**config.mk**
```make
export PLATFORM = ihp-sg13g2
export DESIGN_NAME = muldiv_unit
export DESIGN_NICKNAME = d
export VERILOG_FILES = /design/src/rtl/muldiv_pkg.sv /design/src/rtl/muldiv_unit.sv
export SDC_FILE = /design/constraint.sdc
export NUM_CORES = 1
export LEC_CHECK = 0
export BUFFER_PORTS_ARGS = -buffer_cell sg13g2_buf_4
export CAP_MARGIN = 20
export CORE_MARGIN = 25
export CORE_UTILIZATION = 35
export DETAILED_ROUTE_END_ITERATION = 12
export GPL_ROUTABILITY_DRIVEN = 1
export GPL_TIMING_DRIVEN = 0
export PLACE_DENSITY = 0.5
export SLEW_MARGIN = 20
export SYNTH_ARGS = -nofsm -noshare
export SYNTH_HDL_FRONTEND = slang
export SYNTH_SLANG_ARGS = --single-unit
```
**constraint.sdc**
```tcl
create_clock -name clk -period 3.5 [get_ports clk]
set_input_delay 0.35 -clock clk [delete_from_list [all_inputs] [get_ports clk]]
set_output_delay 0.35 -clock clk [all_outputs]
set_load 0.01 [all_outputs]
```
**src/rtl/muldiv_pkg.sv**
```systemverilog
// muldiv_pkg: RV32M funct3 encodings, FSM states and operand signedness helpers
package muldiv_pkg;
   typedef enum logic [1:0] {IDLE, CALC, DONE} state_e;
   localparam logic [2:0] F_MUL    = 3'b000;
   localparam logic [2:0] F_MULH   = 3'b001;
   localparam logic [2:0] F_MULHSU = 3'b010;
   localparam logic [2:0] F_MULHU  = 3'b011;
   localparam logic [2:0] F_DIV    = 3'b100;
   localparam logic [2:0] F_DIVU   = 3'b101;
   localparam logic [2:0] F_REM    = 3'b110;
   localparam logic [2:0] F_REMU   = 3'b111;
   function automatic logic signed_a(input logic [2:0] f);
      return f inside {F_MULH, F_MULHSU, F_DIV, F_REM};
   endfunction
   function automatic logic signed_b(input logic [2:0] f);
      return f inside {F_MULH, F_DIV, F_REM};
   endfunction
endpackage

```
**src/rtl/muldiv_unit.sv**
```systemverilog
// muldiv_unit: iterative radix-2 RV32M multiply/divide on magnitudes sharing one 2*XLEN shift register
module muldiv_unit
   import muldiv_pkg::*;
#(
   parameter int XLEN = 32
) (
   input  logic            clk,
   input  logic            reset,
   input  logic            start,
   input  logic [2:0]      funct3,
   input  logic [XLEN-1:0] op1,
   input  logic [XLEN-1:0] op2,
   output logic            busy,
   output logic            done,
   output logic [XLEN-1:0] result
);
   localparam int CW = $clog2(XLEN + 1);
   localparam logic [XLEN-1:0] XMIN = {1'b1, {(XLEN-1){1'b0}}};
   state_e            state_q, state_d;
   logic [CW-1:0]     cnt_q, cnt_d;
   logic [2*XLEN-1:0] acc_q, acc_d, mul_step, div_step, prod;
   logic [2:0]        f_q, f_d;
   logic [XLEN-1:0]   a_q, a_d, b_q, b_d, res_q;
   logic [XLEN-1:0]   in_mag, b_mag, hi, lo, q_val, r_val, fin;
   logic [XLEN:0]     sum, rs, diff;
   logic              busy_q, done_q, neg_a, neg_b, div0, ovf;
   assign in_mag = (signed_a(funct3) & op1[XLEN-1]) ? -op1 : op1;
   assign neg_a  = signed_a(f_q) & a_q[XLEN-1];
   assign neg_b  = signed_b(f_q) & b_q[XLEN-1];
   assign b_mag  = neg_b ? -b_q : b_q;
   assign hi     = acc_q[2*XLEN-1:XLEN];
   assign lo     = acc_q[XLEN-1:0];
   // multiply: multiplier magnitude in low half shifts out as the product shifts in
   assign sum      = {1'b0, hi} + (acc_q[0] ? {1'b0, b_mag} : '0);
   assign mul_step = {sum, acc_q[XLEN-1:1]};
   // divide: partial remainder in high half, quotient bits enter at the bottom
   assign rs       = {hi, acc_q[XLEN-1]};
   assign diff     = rs - {1'b0, b_mag};
   assign div_step = {diff[XLEN] ? rs[XLEN-1:0] : diff[XLEN-1:0], acc_q[XLEN-2:0], ~diff[XLEN]};
   assign div0  = b_q == '0;
   assign ovf   = signed_b(f_q) && a_q == XMIN && b_q == '1;
   assign prod  = (neg_a ^ neg_b) ? -acc_q : acc_q;
   assign q_val = (neg_a ^ neg_b) ? -lo : lo;
   assign r_val = neg_a ? -hi : hi;
   assign fin   = !f_q[2] ? (f_q == F_MUL ? prod[XLEN-1:0] : prod[2*XLEN-1:XLEN])
                : !f_q[1] ? (div0 ? '1 : ovf ? XMIN : q_val)
                : (div0 ? a_q : ovf ? '0 : r_val);
   always_comb begin
      state_d = state_q;
      cnt_d   = cnt_q;
      acc_d   = acc_q;
      f_d     = f_q;
      a_d     = a_q;
      b_d     = b_q;
      case (state_q)
         IDLE: if (start) begin
            state_d = CALC;
            cnt_d   = '0;
            acc_d   = {{XLEN{1'b0}}, in_mag};
            f_d     = funct3;
            a_d     = op1;
            b_d     = op2;
         end
         CALC: if (f_q[2] && (div0 || ovf)) state_d = DONE;
         else begin
            acc_d   = f_q[2] ? div_step : mul_step;
            cnt_d   = cnt_q + 1'b1;
            state_d = (cnt_q == CW'(XLEN - 1)) ? DONE : CALC;
         end
         default: state_d = IDLE;
      endcase
   end
   always_ff @(posedge clk) begin
      if (reset) begin
         state_q <= IDLE;
         cnt_q   <= '0;
         acc_q   <= '0;
         f_q     <= '0;
         a_q     <= '0;
         b_q     <= '0;
         res_q   <= '0;
         busy_q  <= 1'b0;
         done_q  <= 1'b0;
      end else begin
         state_q <= state_d;
         cnt_q   <= cnt_d;
         acc_q   <= acc_d;
         f_q     <= f_d;
         a_q     <= a_d;
         b_q     <= b_d;
         busy_q  <= state_q != IDLE;
         done_q  <= state_q == DONE;
         if (state_q == DONE) res_q <= fin;
      end
   end
   assign busy   = busy_q;
   assign done   = done_q;
   assign result = res_q;
endmodule

```
Yosys cells after proc, flatten, opt, wreduce, memory -nomap -nowiden
Index checks and enable logic that the tools add are counted.
Widths: inputs -> output; s select.
- reductions and logical operators: 14
- multiplexer cells: 25
- equal/unequal tests: 15
- add/sub/neg operators: 8
- bitwise gates (word level): 5
- operators by type and width (cell ; count):
    $mux 32 ; 13
    $mux 64 ; 4
    $neg 32->32 ; 4
    $pmux 64 s2 ; 1
    $eq 32x32->1 const B ; 2
    $neg 64->64 ; 1
    $add 32x32->33 ; 1
    $sub 33x32->33 ; 1
    $logic_not 32->1 ; 1
    $eq 3x3->1 const B ; 4
    $mux 6 ; 2
    $pmux 6 s2 ; 1
    $reduce_bool 4->1 ; 2
    $add 6x1->6 const B ; 1
    $eq 3x1->1 const B ; 2
    $eq 3x2->1 const B ; 2
    $eq 6x5->1 const B ; 1
    $mux 2 ; 3
    $ne 2x2->1 const B ; 2
    $pmux 2 s2 ; 1
    $reduce_bool 2->1 ; 2
    $and 1x1->1 ; 3
    $logic_and 1x1->1 ; 3
    $logic_not 3->1 ; 1
    other kinds (9) ; 9
- word-level logic and storage cells: 76
- register bits: 173
- input bits: 70
- output and inout bits: 34

Logic depth before layout (Yosys ltp)
Gate-level depths: netlist (run 1).
- depth in word-level cells: 9
- depth in mapped cells: 31
- mapped depth without buffers: 19

Worst setup path after synthesis (run 1)
No wires, ideal clock.
- path kind: register -> register
- from: reg b_q[1]
- to: reg acc_q[48]
- clock period less this slack: 3.483 ns
- buffers on the path: 9
- setup slack: 0.017 ns
- arrival: 3.358 ns
- setup time: 0.124 ns
- required time: 3.376 ns
- stages on the path, launching flop included: 29
- cell sequence: dfrbpq_1 -> buf_16 -> nor4_2 -> buf_8 -> and3_1 -> buf_8 -> nand4_1 -> o21ai_1 -> xnor2_1 -> buf_2 -> nor4_2 -> nand4_1 -> a221oi_1 -> or4_2 -> and3_2 -> buf_8 -> nor4_1 -> nor4_2 -> nand4_1 -> a22oi_1 -> buf_2 -> mux2_2 -> buf_8 -> or2_2 -> buf_16 -> buf_16 -> and3_1 -> o21ai_1 -> o21ai_1
- cells in the longest elaborated chain, start to end: 7
- elaborated cells on any way between the ends: 16
- those cells by class: add/sub: 3; eq/ne: 2; mux: 6; reduce/logical: 5
- RTL lines (item ; RTL line ; text):
    start, declared ; muldiv_unit.sv:23 ; logic [XLEN-1:0] a_q, a_d, b_q, b_d, res_q;
    start signal, assigned ; muldiv_unit.sv:80 ; b_q <= '0;
    start signal, assigned ; muldiv_unit.sv:90 ; b_q <= b_d;
    $neg 32->32 ; muldiv_unit.sv:30 ; assign b_mag = neg_b ? -b_q : b_q;
    $mux 32 ; muldiv_unit.sv:30 ;
    $sub 33x32->33 or $mux 32 (tied branches) ; muldiv_unit.sv:38, muldiv_unit.sv:34 ;
    $mux 32 or $add 32x32->33 (tied branches) ; muldiv_unit.sv:39, muldiv_unit.sv:34 ;
    $mux 64 ; muldiv_unit.sv:66 ; acc_d = f_q[2] ? div_step : mul_step;
    $mux 64 ; muldiv_unit.sv:64 ; CALC: if (f_q[2] && (div0 || ovf)) state_d = DONE;
    $pmux 64 s2 ; muldiv_unit.sv:55 ; case (state_q)
    end signal, assigned ; muldiv_unit.sv:77 ; acc_q <= '0;
    end signal, assigned ; muldiv_unit.sv:87 ; acc_q <= acc_d;
    end, declared ; muldiv_unit.sv:21 ; logic [2*XLEN-1:0] acc_q, acc_d, mul_step, div_step, prod;
Several ways; a longest one is shown, not always the timed one. The select of a mux whose other input is x is not followed.
A chain may end at the register's enable or synchronous reset.

Worst setup path after layout (run 1)
- from: reg b_q[4]
- to: reg acc_q[60]
The elaborated chain is that of the path after synthesis.

==> flow_metrics.env, run 1 <==
export IMPL_area_delta_synth_final_pct=27.1
export IMPL_io_pins=104
export IMPL_path_delay_family="simple AND/OR/NAND/NOR gates"
export IMPL_post_route_period_util=1.22
export IMPL_wl_per_cell_um=36.6
export IMPL_crit_slowest_cell="nor4_2"
export IMPL_ys_seq_area_frac=0.261
export IMPL_min_period_ps=4270
export IMPL_synthCells=2624
export IMPL_endpoint_kind="register"
export IMPL_critPathKind="reg2reg"
export IMPL_vias=21200
export IMPL_portBuffers=94
export IMPL_antenna_found_initial=0
export IMPL_cts_hold_fix_buffers=0
export IMPL_route_detailed_drc=0
export IMPL_initial_utilization=0.353
export IMPL_slew_headroom=0.813
export IMPL_core_um2=91900
export IMPL_antennaDiodeCount=0
export IMPL_drv_slew=0
export IMPL_dpl_worst_slack_ps=-2630
export IMPL_fin_ws_ps=-768
export IMPL_hpwl_um=97400
export IMPL_final_util=0.449
export IMPL_cts_buffers=49
export IMPL_drtAntennaViolNets=0
export IMPL_die_x_um=354
export IMPL_final_cells=3245
export IMPL_violations="fanout limit, setup timing"
export IMPL_netlist_area_um2=32400
export IMPL_status="finished with violations"
export IMPL_nets=3304
export IMPL_max_stage_delay_ps=270
export IMPL_drt_pass1_iter_count=5
export IMPL_clockBufferDepth=3
export IMPL_cts_sinks=173
export IMPL_drv_fanout=1
export IMPL_grt_overflow=0
export IMPL_fmax_mhz=234
export IMPL_synth_main_ff_cell="dfrbpq_1"
export IMPL_rr_worst_depth=29
export IMPL_dieArea_um2=126000
export IMPL_required_ps=3700
export IMPL_r2r_start="b_q[4]$_SDFFE_PP0P_"
export IMPL_vdd_drop_max_mv=6.56
export IMPL_yosys_cell_types_count=43
export IMPL_gp_congestion=0.560
export IMPL_synth_seq_cells=173
export IMPL_clk_pin_slew_worst_paths_ps=20
export IMPL_viasPerCell=6.52
export IMPL_drt_initial_drc_count=1799
export IMPL_cts_tree="built"
export IMPL_rr_endpoint="acc_q[60]$_SDFFE_PP0P_"
export IMPL_clk_latency_ps=330
export IMPL_hp_class="in2reg"
export IMPL_cp_startpoint="b_q[4]$_SDFFE_PP0P_"
export IMPL_leakage_nw=3370
export IMPL_rows=80
export IMPL_path_buf_inv=10
export IMPL_min_delay_start="op2[27]"
export IMPL_syn_avg_cell_area_um2=12.4
export IMPL_arrival_ps=4460
export IMPL_drv_cap=0
export IMPL_worstSetupPathDepth=29
export IMPL_critPathMostFrequentCell="nor4_2"
export IMPL_die_y_um=354
export IMPL_drive_gt1_frac=0.143
export IMPL_placed_cell_area_um2=36400
export IMPL_drt_total_wl_um=119000
export IMPL_r2r_slack_ps=-770
export IMPL_dp_cells=3078
export IMPL_cts_htree_levels=5
export IMPL_rsz0062_at_grt="true"
export IMPL_tap_cells=0
export IMPL_setup_violations=48
export IMPL_tightest_slew_ps=468
export IMPL_finalInstanceArea_um2=41200
export IMPL_setup_worst_path_start_class="register"
export IMPL_crit_path_max_fanout=8
export IMPL_crit_path_end="acc_q[60]$_SDFFE_PP0P_"
export IMPL_grt_pass1_vias=20400
export IMPL_grt_start_max_net_pins=17
export IMPL_cts_root_buf="buf_16"
export IMPL_yosysWarnings=1
export IMPL_grt_use_total=0.121
export IMPL_fin_skew_ps=37.4
export IMPL_finalHoldViolCount=0
export IMPL_grt_pass1_wl_um=167000
export IMPL_pwr_density_cell_nw_per_um2=185
how the worst min path moves through the flow:
stage	slack (ps)	depth (start not counted)	end
6_report	190	3	b_q[27]$_SDFFE_PP0P_
5_1_grt	40	3	b_q[26]$_SDFFE_PP0P_
4_1_cts	130	3	b_q[3]$_SDFFE_PP0P_
3_5_place_dp	310	2	result[12]$_SDFFE_PP0P_
3_3_place_gp	300	2	cnt_q[2]$_SDFFE_PP0P_
2_1_floorplan	290	2	a_q[30]$_SDFFE_PP0P_
layout make-up:
cell class	instances	area (um^2)
fill	5919	50700
multi-input combinational	2036	20800
sequential	173	8480
timing repair buffer	403	4720
buffer	331	3310
clock buffer	49	2220
tie	173	1260
inverter	67	372
clock inverter	13	70.8
cells in the final DEF (no fill, tap or decap), types with 14 or more instances in the layout:
cell / instances
buf_2: 78
inv_1: 76
nor2_1: 275
a21oi_1: 225
nor3_1: 71
o21ai_1: 240
dfrbpq_1: 169
buf_8: 62
buf_4: 119
nor4_1: 19
nand2_2: 17
nand2b_1: 34
nor2b_1: 19
buf_1: 457
nor2_2: 34
xnor2_1: 210
a221oi_1: 89
or2_1: 32
nand2_1: 331
mux2_1: 26
nor3_2: 24
and3_1: 17
a22oi_1: 65
a21o_1: 42
tiehi: 173
a21oi_2: 26
and2_1: 34
buf_16: 67
nor4_2: 14
nand3_1: 58
nand4_1: 29
xor2_1: 63
per-layer routing:
layer | track usage | routed length, um | up-vias
Metal1 | - | - | 10100
Metal4 | 0.0150 | 11300 | 40
Metal2 | 0.288 | 55400 | 9854
Metal5 | 0 | 203 | -
Metal3 | 0.191 | 51800 | 1162
cell families after synthesis:
kind of cell,Yosys count,share of synthesized area
AOI/OAI and AO/OA,688,0.216
xor gates and xnor gates,273,0.122
buffers and inverters,414,0.110
DFF,173,0.261
muxes,28,0.0157
other,1,0.000224
and+or+nand+nor,1047,0.274
synthesized netlist by cell type (35+ instances only):
| cell | instances | area, um^2 |
|---|---|---|
| xnor2_1 | 210 | 3050 |
| o21ai_1 | 240 | 2180 |
| a21o_1 | 43 | 546 |
| a221oi_1 | 89 | 1290 |
| xor2_1 | 63 | 914 |
| a22oi_1 | 65 | 705 |
| a21oi_1 | 248 | 2250 |
| buf_2 | 56 | 508 |
| buf_1 | 250 | 1810 |
| nor2_1 | 305 | 2210 |
| nand2_1 | 337 | 2450 |
| nor3_1 | 86 | 780 |
| inv_1 | 63 | 343 |
| nand3_1 | 58 | 526 |
| and2_1 | 35 | 318 |
| dfrbpq_1 | 173 | 8480 |
repair_timing:
item	in CTS	in global routing
gates resized for setup	202	99
setup endpoints to repair	104	99
setup buffers	96	42
endpoints found under the hold margin	0	0
cloned	0	0
pin swaps	86	78
per-stage QoR:
step | hold WS (ps) | TNS (ps) | power [mW]
finish | 190 | -21390 | 7.62
global route | 44.7 | -35210 | 7.91
CTS | 126 | -21330 | 7.54
floorplan | 285 | 0 | 3.92
global placement | 305 | -47210 | 4.39
detailed placement | 307 | -173000 | 4.49
flip-flops by register name, indices dropped and copies added (netlist names):
name,cells
cnt_q,6
f_q,3
b_q,32
result,32
acc_q,64
done,1
busy,1
state_q,2
a_q,32
worst reg2reg max path: cells and delay by family (launching register included):
kind | cells | stage delay, ps
multiplexers | 1 | 230
AND/OR/NAND/NOR | 12 | 2020
AO/OA/AOI/OAI | 4 | 500
flip-flops | 1 | 170
buffers and inverters | 10 | 1000
XOR/XNOR | 2 | 250
report_power, final:
group	switching (mW)	internal, mW
Sequential	0.0387	2.80
Combinational	1.13	0.755
Clock	0.848	2.04
Total	2.02	5.60
No activity file was read; power rests on OpenSTA's default activity.
==> inputs of run 2 (changes only) <==
- CELL_PAD_IN_SITES_DETAIL_PLACEMENT: not set -> 1
- CELL_PAD_IN_SITES_GLOBAL_PLACEMENT: not set -> 2
- PLACE_DENSITY: 0.5 -> 0.76
==> flow_metrics.env, run 2 (same netlist as run 1, synthesis figures left out) <==
export IMPL_cts_tree="built"
export IMPL_cts_buffers=49
export IMPL_io_pins=104
export IMPL_whs_path_depth=3
export IMPL_power_switching_mw=2.12
export IMPL_die_y_um=354
export IMPL_drv_slew=0
export IMPL_grt_use_total=0.133
export IMPL_mostFrequentLayoutCell="buf_1"
export IMPL_drive_gt1_frac=0.152
export IMPL_dieArea_um2=126000
export IMPL_clk_pin_slew_worst_paths_ps=20
export IMPL_tightest_slew_ps=500
export IMPL_drt_total_wl_um=131000
export IMPL_drv_fanout=1
export IMPL_dp_cells=3078
export IMPL_setup_violations=85
export IMPL_antennaDiodeCount=0
export IMPL_grt_pass1_wl_um=183000
export IMPL_mostFrequentLayoutCells="buf_1 (499), nand2_1 (333), nor2_1 (272), o21ai_1 (240), a21oi_1 (215)"
export IMPL_cts_htree_levels=5
export IMPL_area_delta_synth_final_pct=32.2
export IMPL_clockBufferDepth=3
export IMPL_fin_ws_ps=-857
export IMPL_nets=3403
export IMPL_drv_cap=0
export IMPL_portBuffers=94
export IMPL_clkPwrFrac=0.372
export IMPL_grt_pass1_vias=21400
export IMPL_final_cells=3344
export IMPL_min_period_ps=4360
export IMPL_p_int_mw=5.69
export IMPL_violations="fanout limit, setup timing"
export IMPL_setup_tns_ps=-29700
export IMPL_grt_overflow=0
export IMPL_core_um2=91900
export IMPL_critPathKind="reg2reg"
export IMPL_crit_path_max_fanout=8
export IMPL_vias=22100
export IMPL_route_detailed_drc=0
export IMPL_pwr_density_cell_nw_per_um2=182
export IMPL_tap_cells=0
export IMPL_finalHoldViolCount=0
export IMPL_fin_skew_ps=74.0
export IMPL_grt_start_max_net_pins=17
export IMPL_endpoint_kind="register"
export IMPL_status="finished with violations"
export IMPL_gp_congestion=0.546
export IMPL_seq_power_share=0.363
export IMPL_leakage_nw=3020
export IMPL_required_ps=3700
export IMPL_drt_pass1_iter_count=5
export IMPL_clk_latency_ps=370
export IMPL_crit_slowest_cell="nand4_1"
export IMPL_die_x_um=354
export IMPL_slew_headroom=0.801
export IMPL_arrival_ps=4560
export IMPL_rows=80
export IMPL_rsz0062_at_grt="true"
export IMPL_rr_worst_depth=31
export IMPL_initial_utilization=0.353
export IMPL_combPwrFrac=0.265
export IMPL_post_route_period_util=1.24
export IMPL_viasPerCell=6.60
export IMPL_hpwl_um=106000
export IMPL_fmax_mhz=230
export IMPL_drt_initial_drc_count=1968
export IMPL_drtAntennaViolNets=0
export IMPL_vdd_drop_max_mv=6.05
export IMPL_wl_per_cell_um=39.2
export IMPL_largest_register_ff_count=64
export IMPL_netSwitchingFraction=0.271
export IMPL_cts_sinks=173
export IMPL_largest_register="acc_q"
export IMPL_cts_root_buf="buf_16"
export IMPL_hp_class="in2reg"
export IMPL_antenna_found_initial=0
export IMPL_max_stage_delay_ps=260
export IMPL_setup_worst_path_start_class="register"
[run 2: cell types whose count changed in the layout (fill, tap and decap cells not counted), moves of 10 or more]
| cell | delta |
|---|---|
| buf_1 | +42 |
| dlygate4sd3_1 | +38 |
| buf_16 | +12 |
| a21oi_1 | -10 |
| a21oi_2 | +10 |
[run 2: power groups by stage]
stage | logic (mW) | registers (mW) | clock network (mW)
global route | 2.22 | 2.84 | 3.08
floorplan | 1.08 | 2.84 | 0
finish | 2.07 | 2.84 | 2.91
detailed placement | 1.68 | 2.85 | 0
global placement | 1.56 | 2.85 | 0
CTS | 1.86 | 2.84 | 2.93
[run 2: metrics by stage]
stage	power (mW)	setup WS, ps	hold slack [ps]	instance area, um^2	utilization
after floorplan	3.92	17.0	285	33700	-
after global placement	4.41	-1200	295	35000	0.381
after detailed placement	4.54	-2660	308	36400	0.396
after CTS	7.63	-698	134	40900	0.445
after global routing	8.15	-1130	0.0677	42900	0.467
final	7.82	-857	203	42900	0.467
[run 2: layout make-up]
class                   instances  area (um^2)
multi-input cells            2036        20900
tie cells                     173         1260
clock buffers                  49         2220
fillers                      6751        49000
inverters                      67          372
flip-flops and latches        173         8480
clock inverters                13         70.8
plain buffers                 334         3420
repair buffers                499         6140
[run 2: routing by layer]
layer / vias up / GRT usage / wire length (um)
Metal1: 10300 / - / -
Metal2: 10600 / 0.322 / 64200
Metal3: 1139 / 0.202 / 55300
Metal4: 29 / 0.0197 / 11500
Metal5: - / 0 / 138
[run 2: critical path, delay by kind of cell, from the launching register on]
family          cells  cell delay (ps)
buf+inv            12             1180
compound gates      4              590
flops               1              200
xor+xnor            2              190
simple gates       12             1810
mux                 1              230
[run 2: path summary, 6_finish.rpt]
path | to | slack (ps) | startpoint
hold / removal | a_q[18]$_SDFFE_PP0P_ | 200 | op1[18]
hold reg to reg | result[24]$_SDFFE_PP0P_ | 310 | result[24]$_SDFFE_PP0P_
setup reg to reg | acc_q[35]$_SDFFE_PP0P_ | -860 | b_q[1]$_SDFFE_PP0P_
setup / recovery | acc_q[35]$_SDFFE_PP0P_ | -860 | b_q[1]$_SDFFE_PP0P_
[run 2: what timing repair did]
item / CTS / global route
pin swaps: 74 / 100
setup endpoints to repair: 104 / 101
resized for setup: 200 / 162
hold endpoints to repair: 0 / 38
setup buffers: 172 / 59
hold buffers: 0 / 38
==> inputs of run 3 (changes only) <==
- CTS_BUF_LIST: not set -> sg13g2_buf_4 sg13g2_buf_8
==> flow_metrics.env, run 3 (same netlist as run 1, synthesis figures left out) <==
export IMPL_status="finished with violations"
export IMPL_violations="fanout limit, setup timing"
export IMPL_drv_slew=0
export IMPL_initial_utilization=0.353
export IMPL_mostFrequentLayoutCells="buf_1 (514), nand2_1 (331), nor2_1 (257), o21ai_1 (240), xnor2_1 (210)"
export IMPL_nets=3398
export IMPL_viasPerCell=6.62
export IMPL_setup_tns_ps=-21450
export IMPL_slew_headroom=0.806
export IMPL_multi_input_area_um2=21100
export IMPL_dpl_worst_slack_ps=-2660
export IMPL_crit_slowest_cell="nor4_2"
export IMPL_finalHoldViolCount=0
export IMPL_area_delta_synth_final_pct=30.7
export IMPL_critPathKind="reg2reg"
export IMPL_max_stage_delay_ps=230
export IMPL_drv_cap=0
export IMPL_num_fill_cells=6806
export IMPL_required_ps=3730
export IMPL_die_y_um=354
export IMPL_critPathMostFrequentCell="buf_16"
export IMPL_grt_use_total=0.132
export IMPL_rsz0062_at_grt="true"
export IMPL_largest_register="acc_q"
export IMPL_netSwitchingFraction=0.295
export IMPL_hpwl_um=106000
export IMPL_portBuffers=94
export IMPL_fin_worst_hold_slack_ps=162
export IMPL_path_delay_family="simple AND/OR/NAND/NOR gates"
export IMPL_drt_pass1_iter_count=5
export IMPL_cts_root_buf="buf_8"
export IMPL_vias=22100
export IMPL_dieArea_um2=126000
export IMPL_cts_tree="built"
export IMPL_leakage_nw=3030
export IMPL_vdd_drop_max_mv=11.2
export IMPL_grt_pass1_wl_um=182000
export IMPL_clockBufferDepth=3
export IMPL_setup_worst_path_start_class="register"
export IMPL_grt_pass1_vias=21400
export IMPL_seq_power_share=0.424
export IMPL_io_pins=104
export IMPL_fin_ws_ps=-617
export IMPL_crit_path_max_fanout=8
export IMPL_gp_congestion=0.546
export IMPL_fin_skew_ps=19.5
export IMPL_min_period_ps=4120
export IMPL_clk_latency_ps=360
export IMPL_tap_cells=0
export IMPL_clkPwrFrac=0.260
export IMPL_drv_fanout=1
export IMPL_wl_per_cell_um=39.3
export IMPL_cts_sinks=173
export IMPL_cts_buffers=49
export IMPL_setup_violations=71
export IMPL_tightest_slew_ps=487
export IMPL_hp_class="in2reg"
export IMPL_rows=80
export IMPL_pwr_density_cell_nw_per_um2=158
export IMPL_p_int_mw=4.71
export IMPL_final_cells=3339
export IMPL_endpoint_kind="register"
export IMPL_path_buf_inv=12
export IMPL_post_route_period_util=1.18
export IMPL_register_area_um2=8480
export IMPL_power_switching_mw=1.97
export IMPL_dp_cells=3078
export IMPL_die_x_um=354
export IMPL_finalPower_mw=6.68
export IMPL_drive_gt1_frac=0.168
export IMPL_grt_start_max_net_pins=17
export IMPL_combPwrFrac=0.316
export IMPL_cts_htree_levels=5
export IMPL_clk_pin_slew_worst_paths_ps=30
export IMPL_largest_register_ff_count=64
export IMPL_drtAntennaViolNets=0
export IMPL_grt_overflow=0
export IMPL_route_detailed_drc=0
export IMPL_fmax_mhz=243
export IMPL_arrival_ps=4350
export IMPL_drt_initial_drc_count=1956
export IMPL_drt_total_wl_um=131000
export IMPL_core_um2=91900
export IMPL_mostFrequentLayoutCell="buf_1"
export IMPL_antennaDiodeCount=0
export IMPL_antenna_found_initial=0
==> run 3: cell count changes in the layout (fill, tap and decap cells not counted), sizes merged <==
cell / change
dlygate4sd3: -38
buf: +33
==> run 3: final timing paths <==
kind         slack, ps  depth (start not counted)                     from                 endpoint
max               -620                         31      b_q[1]$_SDFFE_PP0P_   acc_q[60]$_SDFFE_PP0P_
max reg2reg       -620                         31      b_q[1]$_SDFFE_PP0P_   acc_q[60]$_SDFFE_PP0P_
min                160                          3                  op2[23]     b_q[23]$_SDFFE_PP0P_
min reg2reg        310                          2  result[24]$_SDFFE_PP0P_  result[24]$_SDFFE_PP0P_
==> run 3: timing repair <==
action / CTS / global route
pin swaps: 68 / 126
setup buffers: 147 / 101
gates resized for setup: 190 / 256
setup endpoints to repair: 104 / 100
hold buffers: 0 / 0
==> run 3: through the flow <==
step	cell area, um^2	util
final	42400	0.461
after global placement	35000	0.381
after CTS	39700	0.432
after floorplan	33700	-
after detailed placement	36400	0.396
after global routing	42400	0.461
==> run 3: power groups by stage <==
stage / logic, mW / registers [mW] / clock network [mW]
6_report: 2.11 / 2.83 / 1.74
3_5_place_dp: 1.68 / 2.85 / 0
4_1_cts: 1.85 / 2.83 / 1.75
3_3_place_gp: 1.56 / 2.85 / 0
5_1_grt: 2.26 / 2.84 / 1.85
2_1_floorplan: 1.08 / 2.84 / 0
==> run 3: worst min-delay path, stage by stage <==
cell and delay [ps]:
buf_4 60, nand2_1 30, a21oi_1 50
==> run 3: metal layers <==
metal | track usage | wire length (um) | vias up
Metal5 | 0.0000809 | 265 | -
Metal1 | - | - | 10300
Metal3 | 0.202 | 55400 | 1153
Metal2 | 0.321 | 63800 | 10600
Metal4 | 0.0183 | 11700 | 37
==> run 3: final cells by class <==
cell class / instances / area share
multi-input cells: 2036 / 0.497
flip-flops and latches: 173 / 0.200
repair buffers: 493 / 0.150
plain buffers: 335 / 0.0857
tie cells: 173 / 0.0296
clock buffers: 49 / 0.0273
inverters: 67 / 0.00877
clock inverters: 13 / 0.00167
